File: config.mk
export PLATFORM = asap7
export DESIGN_NAME = match_event_counter
export DESIGN_NICKNAME = d
export VERILOG_FILES = /design/src/rtl/match_event_counter.sv
export SDC_FILE = /design/constraint.sdc
export NUM_CORES = 1
export LEC_CHECK = 0
export BUFFER_PORTS_ARGS = -buffer_cell BUFx2_ASAP7_75t_R
export CAP_MARGIN = 20
export CORE_ASPECT_RATIO = 1.2
export CORE_MARGIN = 0.75
export CORE_UTILIZATION = 61
export CORNER = TC
export CTS_CLUSTER_DIAMETER = 5
export DETAILED_ROUTE_END_ITERATION = 12
export PLACE_DENSITY = 0.87
export SLEW_MARGIN = 25
export SYNTH_ARGS = -nofsm -noshare
export SYNTH_HDL_FRONTEND = slang
export SYNTH_SLANG_ARGS = --single-unit
File: constraint.sdc
# times in ps, capacitances in fF
create_clock -name clk -period 530 [get_ports clk]
set_clock_uncertainty 15 [all_clocks]
set_input_delay 132.5 -clock clk [delete_from_list [all_inputs] [get_ports clk]]
set_output_delay 132.5 -clock clk [all_outputs]
set_load 1 [all_outputs]
File: src/rtl/match_event_counter.sv
// Statistics stage behind the symbol sequence detector: counts match events, tracks run lengths,
// raises a sticky threshold alarm and offers a req/ack snapshot of the statistics.
module match_event_counter #(
    parameter int CNT_W  = 8,
    parameter int LEN_W  = 8,
    parameter int THRESH = 4
) (
    input  logic             clk,
    input  logic             rst_n,
    input  logic             ans,
    input  logic             clr,
    input  logic             snap_req,
    input  logic             snap_ack,
    output logic [CNT_W-1:0] match_count,
    output logic [LEN_W-1:0] run_len,
    output logic [LEN_W-1:0] max_len,
    output logic             alarm,
    output logic             snap_valid,
    output logic [CNT_W-1:0] snap_count,
    output logic [LEN_W-1:0] snap_maxlen
);

    typedef enum logic {IDLE, HOLD} snap_state_t;

    logic             ans_q;
    logic [CNT_W-1:0] count_q, count_d;
    logic [LEN_W-1:0] run_q, run_d;
    logic [LEN_W-1:0] max_q, max_d;
    logic             alarm_q, alarm_d;
    snap_state_t      state_q;
    logic             snap_valid_q;
    logic [CNT_W-1:0] snap_count_q;
    logic [LEN_W-1:0] snap_maxlen_q;
    logic             rise, fall;

    function automatic logic [CNT_W-1:0] sat_inc_cnt(input logic [CNT_W-1:0] v);
        return (v == {CNT_W{1'b1}}) ? v : v + CNT_W'(1);
    endfunction

    function automatic logic [LEN_W-1:0] sat_inc_len(input logic [LEN_W-1:0] v);
        return (v == {LEN_W{1'b1}}) ? v : v + LEN_W'(1);
    endfunction

    assign rise = ans & ~ans_q;
    assign fall = ~ans & ans_q;

    always_comb begin
        count_d = count_q;
        run_d   = run_q;
        max_d   = max_q;
        alarm_d = alarm_q;
        if (clr) begin
            count_d = '0;
            run_d   = '0;
            max_d   = '0;
            alarm_d = 1'b0;
        end else begin
            if (rise) begin
                count_d = sat_inc_cnt(count_q);
            end
            // run_q is already zero whenever ans has been low, so low simply means zero
            run_d = ans ? sat_inc_len(run_q) : '0;
            if (fall && (run_q > max_q)) begin
                max_d = run_q;
            end
            if (count_d >= CNT_W'(THRESH)) begin
                alarm_d = 1'b1;
            end
        end
    end

    always_ff @(posedge clk or negedge rst_n) begin
        if (!rst_n) begin
            ans_q   <= 1'b0;
            count_q <= '0;
            run_q   <= '0;
            max_q   <= '0;
            alarm_q <= 1'b0;
        end else begin
            ans_q   <= ans;
            count_q <= count_d;
            run_q   <= run_d;
            max_q   <= max_d;
            alarm_q <= alarm_d;
        end
    end

    // Snapshot captures pre-edge statistics, so a same-cycle rise or clr is not included
    always_ff @(posedge clk or negedge rst_n) begin
        if (!rst_n) begin
            state_q       <= IDLE;
            snap_valid_q  <= 1'b0;
            snap_count_q  <= '0;
            snap_maxlen_q <= '0;
        end else begin
            case (state_q)
                IDLE: begin
                    if (snap_req) begin
                        snap_count_q  <= count_q;
                        snap_maxlen_q <= max_q;
                        snap_valid_q  <= 1'b1;
                        state_q       <= HOLD;
                    end
                end
                HOLD: begin
                    if (snap_ack) begin
                        snap_valid_q <= 1'b0;
                        state_q      <= IDLE;
                    end
                end
                default: begin
                    snap_valid_q <= 1'b0;
                    state_q      <= IDLE;
                end
            endcase
        end
    end

    assign match_count = count_q;
    assign run_len     = run_q;
    assign max_len     = max_q;
    assign alarm       = alarm_q;
    assign snap_valid  = snap_valid_q;
    assign snap_count  = snap_count_q;
    assign snap_maxlen = snap_maxlen_q;

endmodule

==> results of run 1 <==
[critical path: cells and delay by family (launching register included)]
family / cells / cell delay (ps)
flip-flops: 1 / 96
buffers and inverters: 2 / 55
[metal layers]
layer  vias to the layer above  wire [µm]  track usage
M1                         877          -            -
M2                        1274        212        0.214
M3                         121        276        0.171
M4                          31         51       0.0266
M5                           0         18       0.0301
M6                           0          0            0
M7                           -          0            0
[Yosys cell counts (2+ instances only)]
cell type | instances | area share
AND2x2 | 6 | 0.015
AND3x1 | 4 | 0.010
AND4x1 | 2 | 0.0059
AO21x1 | 7 | 0.018
AOI211x1 | 2 | 0.010
AOI21x1 | 2 | 0.0068
AOI22x1 | 2 | 0.0085
BUFx2 | 6 | 0.013
BUFx3 | 3 | 0.0076
BUFx6f | 4 | 0.017
DFFASRHQNx1 | 44 | 0.49
INVx1 | 41 | 0.052
INVx2 | 3 | 0.0051
NAND2x1 | 23 | 0.059
NOR2x1 | 5 | 0.013
NOR3x1 | 2 | 0.0093
OA211x2 | 8 | 0.027
OA21x2 | 20 | 0.059
OAI21x1 | 6 | 0.020
OAI22x1 | 9 | 0.038
OR2x2 | 2 | 0.0051
OR3x1 | 6 | 0.015
OR4x1 | 6 | 0.018
XNOR2x2 | 10 | 0.047
[cell usage in the layout, fill, tap and decap left out]
cell         netlist  routed
AND2x2             6       6
AND3x1             4       4
AND4x1             2       2
AND5x2             1       1
AO21x1             7       7
AO22x1             1       1
AOI211x1           2       2
AOI21x1            2       2
AOI22x1            2       2
BUFx10             0       1
BUFx2              6      53
BUFx3              3       1
DFFASRHQNx1       44      44
INVx1             41      41
INVx2              3       3
INVx3              0       1
NAND2x1           23      23
NAND3x1            1       1
NOR2x1             5       5
NOR2x2             1       1
NOR3x1             2       2
OA211x2            8       8
OA21x2            20      20
OA31x2             1       1
OAI21x1            6       6
OAI22x1            9       9
OR2x2              2       2
OR3x1              6       6
OR3x2              1       1
OR4x1              6       6
OR5x1              1       1
TIEHIx1            1      44
XNOR2x2           10      10
[flip-flops by register name, summed over array words and instances, names as in the netlist]
name         flops
alarm            1
ans_q            1
match_count      8
max_len          8
run_len          8
snap_count       8
snap_maxlen      8
snap_valid       1
state_q          1
[metrics by stage]
step / util / instances / power (W) / setup WS [ps]
after floorplan: - / 274 / 0.000118 / 194
after global placement: 0.730 / 369 / 0.000131 / 167
after detailed placement: 0.730 / 369 / 0.000132 / 163
after CTS: 0.743 / 377 / 0.000181 / 174
after global routing: 0.743 / 377 / 0.000187 / 162
final: 0.743 / 377 / 0.000180 / 176
[power by group through the flow]
| stage | logic (W) | clock network [W] | registers, W |
|---|---|---|---|
| after floorplan | 0.0000303 | 0 | 0.0000873 |
| after global placement | 0.0000427 | 0 | 0.0000882 |
| after detailed placement | 0.0000433 | 0 | 0.0000884 |
| after CTS | 0.0000434 | 0.0000514 | 0.0000859 |
| after global routing | 0.0000459 | 0.0000542 | 0.0000866 |
| final | 0.0000431 | 0.0000512 | 0.0000858 |
[worst max-delay path by stage]
stage          startpoint         end  cells past startpoint
5_1_grt        run_len[3]  run_len[3]                      2
3_3_place_gp          ans       alarm                      7
3_5_place_dp          ans       alarm                      7
2_1_floorplan         ans       alarm                      6
6_report       run_len[3]  run_len[3]                      2
4_1_cts        run_len[3]  run_len[3]                      2
[final cells by class]
| class | instances | area, µm² | area share |
|---|---|---|---|
| tie | 44 | 1.92 | 0.0470 |
| timing repair buffer | 48 | 3.51 | 0.0858 |
| tap | 60 | 1.75 | 0.0427 |
| inverter | 44 | 1.97 | 0.0481 |
| multi-input combinational | 129 | 14.4 | 0.352 |
| clock inverter | 1 | 0.0729 | 0.00178 |
| sequential | 44 | 16.7 | 0.407 |
| clock buffer | 7 | 0.642 | 0.0157 |
[cells by family (layout without fill, tap and decap cells)]
kind of cell    Yosys count  count (layout)  synth area share
compound gates           58              58             0.198
other cells               1              44           0.00127
xor+xnor                 10              10            0.0466
simple gates             61              61             0.174
buf+inv                  57             100            0.0946
flops                    44              44             0.485
==> reports/summary.txt, run 1 <==
Period utilisation layout: 0.668
Synth cell types: 32
Final instance area: 41.0 µm²
Asr flop ratio synth: 1.00
Post-route ant nets: 0
Crit path launch type: flip-flop
Leakage power total: 28.5 nW
Post-CTS setup buffer count: 0
Internal: 0.000121 W
Clk pwr share: 0.284
Die height: 9.72 µm
CTS root buffer: BUFx2
Ant diodes: 0
RSZ-0062 raised after global routing: no
Synthesized area: 34.4 µm²
FILL cells: 282
MaxCap Viol Count: 0
Part of the power in registers: 0.477
Max VDD drop: 0.00115 V
Synth Area per Inst: 0.149 µm²
#FFs+latches synth: 44
Largest net degree at the start of global routing: 45
First-pass GRT wire length: 946 µm
CTS resizes: 0
Worst Hold Endpoint: state_q
Post-CTS Hold Buffers: 0
CTS tree: built
Status: finished, final reports clean
R2r worst-path depth: 6
Hold Crit Start: state_q
Clock Pin Slew Worst Setup and Hold Paths: 39 ps
Sequential fraction of the synthesis area: 0.485
Grt total ovfl: 0
CP peak stage delay: 96 ps
Detailed Routing Iterations Pass 1: 2
Slew HR: 0.382
Setup TNS Final: 0 ps
CP arrival: 207 ps
RD Place Congestion: 0.517
Reg2reg setup slack: 208 ps
Top_reg_cell synth: DFFASRHQNx1
Vias in the first global route: 2109
Hold Crit Depth: 1
Critical path's slowest cell: DFFASRHQNx1
Drt initial violations: 58
DRT Wirelength: 559 µm
Post-DP Area: 40.2 µm²
Insertion delay to the later sink of the worst-skew pair: 55 ps
Via density: 6.11
Post-route DRC violation count: 0
Fin. Hold Viols: 0
Nets: 322
Final min period: 354 ps
Initial core utilization: 0.624
Die Wd: 8.35 µm
Logic gate share of total power: 0.239
WL per Instance: 1.48 µm
CTS buffer count: 5
P_sw: 0.0000595 W
Max H-tree Level: 2
Worst EP required: 383 ps
Layout cell share with drive strength beyond 1: 0.344
Reg-to-reg critical path endpoint: max_len[7]
GRT Total Usage: 0.0893
Worst min-delay path class: flip-flop to flip-flop
Die ar.: 81.2 µm²
Cell area power density: 4400 mW/mm²
Synth-to-Final Area Change: 19.1%
Max Fanout on Critical Path: 7
CTS Buffer Depth: 2
Post-detail-place hpwl: 417 µm
Final setup fails: 0
Worst reg2reg startpoint: run_len[5]
Fmax: 2820 MHz
Synth warn: 1
Worst-margin pin slew: 198 ps
Sw Share: 0.330
Min Hold Slack: 46.5 ps
Via count: 2303
PortBufs: 47
Pins Over Slew Limit: 0
Io pins: 48
Post-synthesis cell count: 231
Num rows: 30
CTS sink cnt: 44
CP endpoint kind: output pin
Worst-path cell chain: INVx1, BUFx2
Core Region: 55.1 µm²
WS Path Type: flip-flop to output pin
(Power assumes the default switching activity.)
==> run 2: changes to the inputs <==
--- a/config.mk
+++ b/config.mk
@@ -9,11 +9,11 @@
 export CAP_MARGIN = 20
 export CORE_ASPECT_RATIO = 1.2
 export CORE_MARGIN = 0.75
-export CORE_UTILIZATION = 61
+export CORE_UTILIZATION = 56
 export CORNER = TC
 export CTS_CLUSTER_DIAMETER = 5
 export DETAILED_ROUTE_END_ITERATION = 12
-export PLACE_DENSITY = 0.87
+export PLACE_DENSITY = 0.81
 export SLEW_MARGIN = 25
 export SYNTH_ARGS = -nofsm -noshare
 export SYNTH_HDL_FRONTEND = slang
==> constraint.sdc (replaced) <==
# times in ps, capacitances in fF
create_clock -name clk -period 370 [get_ports clk]
set_clock_uncertainty 15 [all_clocks]
set_input_delay 92.5 -clock clk [delete_from_list [all_inputs] [get_ports clk]]
set_output_delay 92.5 -clock clk [all_outputs]
set_load 1 [all_outputs]
==> run 2 against run 1 <==
Combinational power grew 43%. Sequential cell count did not move. Sequential share of layout area barely moved. Global-route usage is 0.33 points lower. Non-clock buffer count is 2 higher. Critical path depth grew 4. Total power grew 37%. Critical path type is now flip-flop to flip-flop.
==> reports/summary.txt, run 2 (synthesis gave the netlist of run 1 again) <==
Initial core utilization: 0.576 (-0.0476)
Nets: 324 (+0.62%)
CTS resizes: 0 (unchanged)
CTS buffer count: 5 (unchanged)
Worst-path cell chain: INVx2, AO22x1, OA211x2, OR3x1, OAI21x1, OAI22x1
Die height: 10.1 µm (+3.7%)
Buf/Inv on CP: 1 (-1)
Io pins: 48 (unchanged)
Max Fanout on Critical Path: 8 (+1)
Fmax: 3100 MHz
Worst EP required: 405 ps (+23 ps)
PortBufs: 47 (unchanged)
Most common cell after layout, fill and taps aside: BUFx2
Pins Over Slew Limit: 0 (unchanged)
Max VDD drop: 0.00142 V (+23%)
Sequential cell area: 16.7 µm² (unchanged)
DRT M2 WL: 214 µm (+0.94%)
Synth-to-Final Area Change: 19.2% (about the same)
Period utilisation layout: 0.871
Largest net degree at the start of global routing: 45 (unchanged)
Final instance area: 41.0 µm² (about the same)
DRT Wirelength: 583 µm (+4.3%)
Post-route DRC violation count: 0 (unchanged)
Core Region: 59.7 µm² (+8.3%)
CP arrival: 358 ps (+151 ps)
Clock Pin Slew Worst Setup and Hold Paths: 38 ps (about the same)
Num rows: 31 (+3.3%)
Slew HR: 0.395 (+0.0137)
Finished Layout Cells: 380 (+0.80%)
Worst min-delay path class: input port to flip-flop
Commonest non-fill, non-tap cells in the layout: BUFx2, DFFASRHQNx1, TIEHIx1, INVx1, NAND2x1
CP endpoint kind: flip-flop
Setup TNS Final: 0 ps (unchanged)
MaxCap Viol Count: 0 (unchanged)
Multi-input logic area: 14.4 µm² (unchanged)
Via density: 6.02 (-1.5%)
CTS root buffer: BUFx2
FILL cells: 344 (+22%)
Final setup fails: 0 (unchanged)
Grt total ovfl: 0 (unchanged)
Post-DP Area: 40.5 µm² (+0.58%)
Max layer used: M5
Critical path's slowest cell: DFFASRHQNx1
First-pass GRT wire length: 980 µm (+3.6%)
Cell area power density: 6000 mW/mm² (+37%)
Ant diodes: 0 (unchanged)
Insertion delay to the later sink of the worst-skew pair: 55 ps (about the same)
Cells after DPL: 373 (+1.1%)
CTS Buffer Depth: 2 (unchanged)
WS Path Type: flip-flop to flip-flop
WL per Instance: 1.53 µm (+3.5%)
Layout cell share with drive strength beyond 1: 0.346 (+0.00206)
M4 WL: 53 µm (+3.9%)
CTS sink cnt: 44 (unchanged)
Die ar.: 87.2 µm² (+7.4%)
Fin. Hold Viols: 0 (unchanged)
Top delay family on crit path: compound AO/OA/AOI/OAI gates
Max H-tree Level: 2 (unchanged)
Vias in the first global route: 2184 (+3.6%)
M3 wire len: 293 µm (+6.2%)
Post-CTS Hold Buffers: 0 (unchanged)
Worst Hold Endpoint: ans_q
Crit path launch type: flip-flop
Worst reg2reg startpoint: run_len[5]
R2r worst-path depth: 6 (unchanged)
Post-detail-place hpwl: 446 µm (+6.9%)
Hold Crit Depth: 1 (unchanged)
Reg-to-reg critical path endpoint: max_len[7]
Post-CTS setup buffer count: 0 (unchanged)
Via count: 2286 (-0.74%)
Leakage power total: 28.6 nW (+0.42%)
Worst-margin pin slew: 194 ps (-4.37 ps)
Reg2reg setup slack: 48 ps (-160 ps)
Detailed Routing Iterations Pass 1: 3 (+1)
Status: finished, final reports clean
CP peak stage delay: 97 ps (about the same)
Die Wd: 8.65 µm (+3.6%)
RD Place Congestion: 0.535 (+3.4%)
Hold Crit Start: ans
Post-route ant nets: 0 (unchanged)
RSZ-0062 raised after global routing: no
CTS tree: built
GRT Total Usage: 0.0860 (-0.00325)
Drt initial violations: 68 (+17%)
Final min period: 322 ps
run 2: changes by cell type in the layout (fill, tap and decap cells not counted):
cell,previous run,this run
BUFx10,1,0
BUFx2,53,52
BUFx3,1,3
INVx3,1,2
run 2: cell type report:
type | count | share of cell area
clock buffer | 5 | 0.00889
clock inverter | 2 | 0.00356
inverter | 44 | 0.0480
multi-input combinational | 129 | 0.351
sequential | 44 | 0.407
tap | 62 | 0.0441
tie | 44 | 0.0470
timing repair buffer | 50 | 0.0900
run 2: worst max-delay path by stage:
stage                        start    endpoint  cells after the start
floorplan           match_count[3]       alarm                      7
global route            run_len[5]  max_len[7]                      6
finish                  run_len[5]  max_len[7]                      6
detailed placement             ans       alarm                      7
CTS                     run_len[5]  max_len[7]                      6
global placement               ans       alarm                      7
run 2: stage by stage:
stage | utilization | hold WS (ps) | power, W | setup slack [ps]
finish | 0.687 | 21.5 | 0.000246 | 47.6
global route | 0.687 | 16.3 | 0.000256 | 37.6
CTS | 0.687 | 19.8 | 0.000248 | 50.0
detailed placement | 0.678 | 48.6 | 0.000189 | 42.6
global placement | 0.678 | 46.8 | 0.000188 | 47.1
floorplan | - | 45.1 | 0.000168 | 72.7
run 2: where the power goes:
group / internal (W) / switching [W] / leakage, nW
logic: 0.0000313 / 0.0000305 / 21.3
registers: 0.000113 / 0.0000105 / 6.89
clock network: 0.0000162 / 0.0000451 / 0.495
total: 0.000160 / 0.0000860 / 28.6
run 2: metal layers:
layer,vias to the layer above,track usage
M2,1248,0.195
M6,0,0
M4,29,0.0265
M3,129,0.173
M1,880,-
M5,0,0.0281
M7,-,0
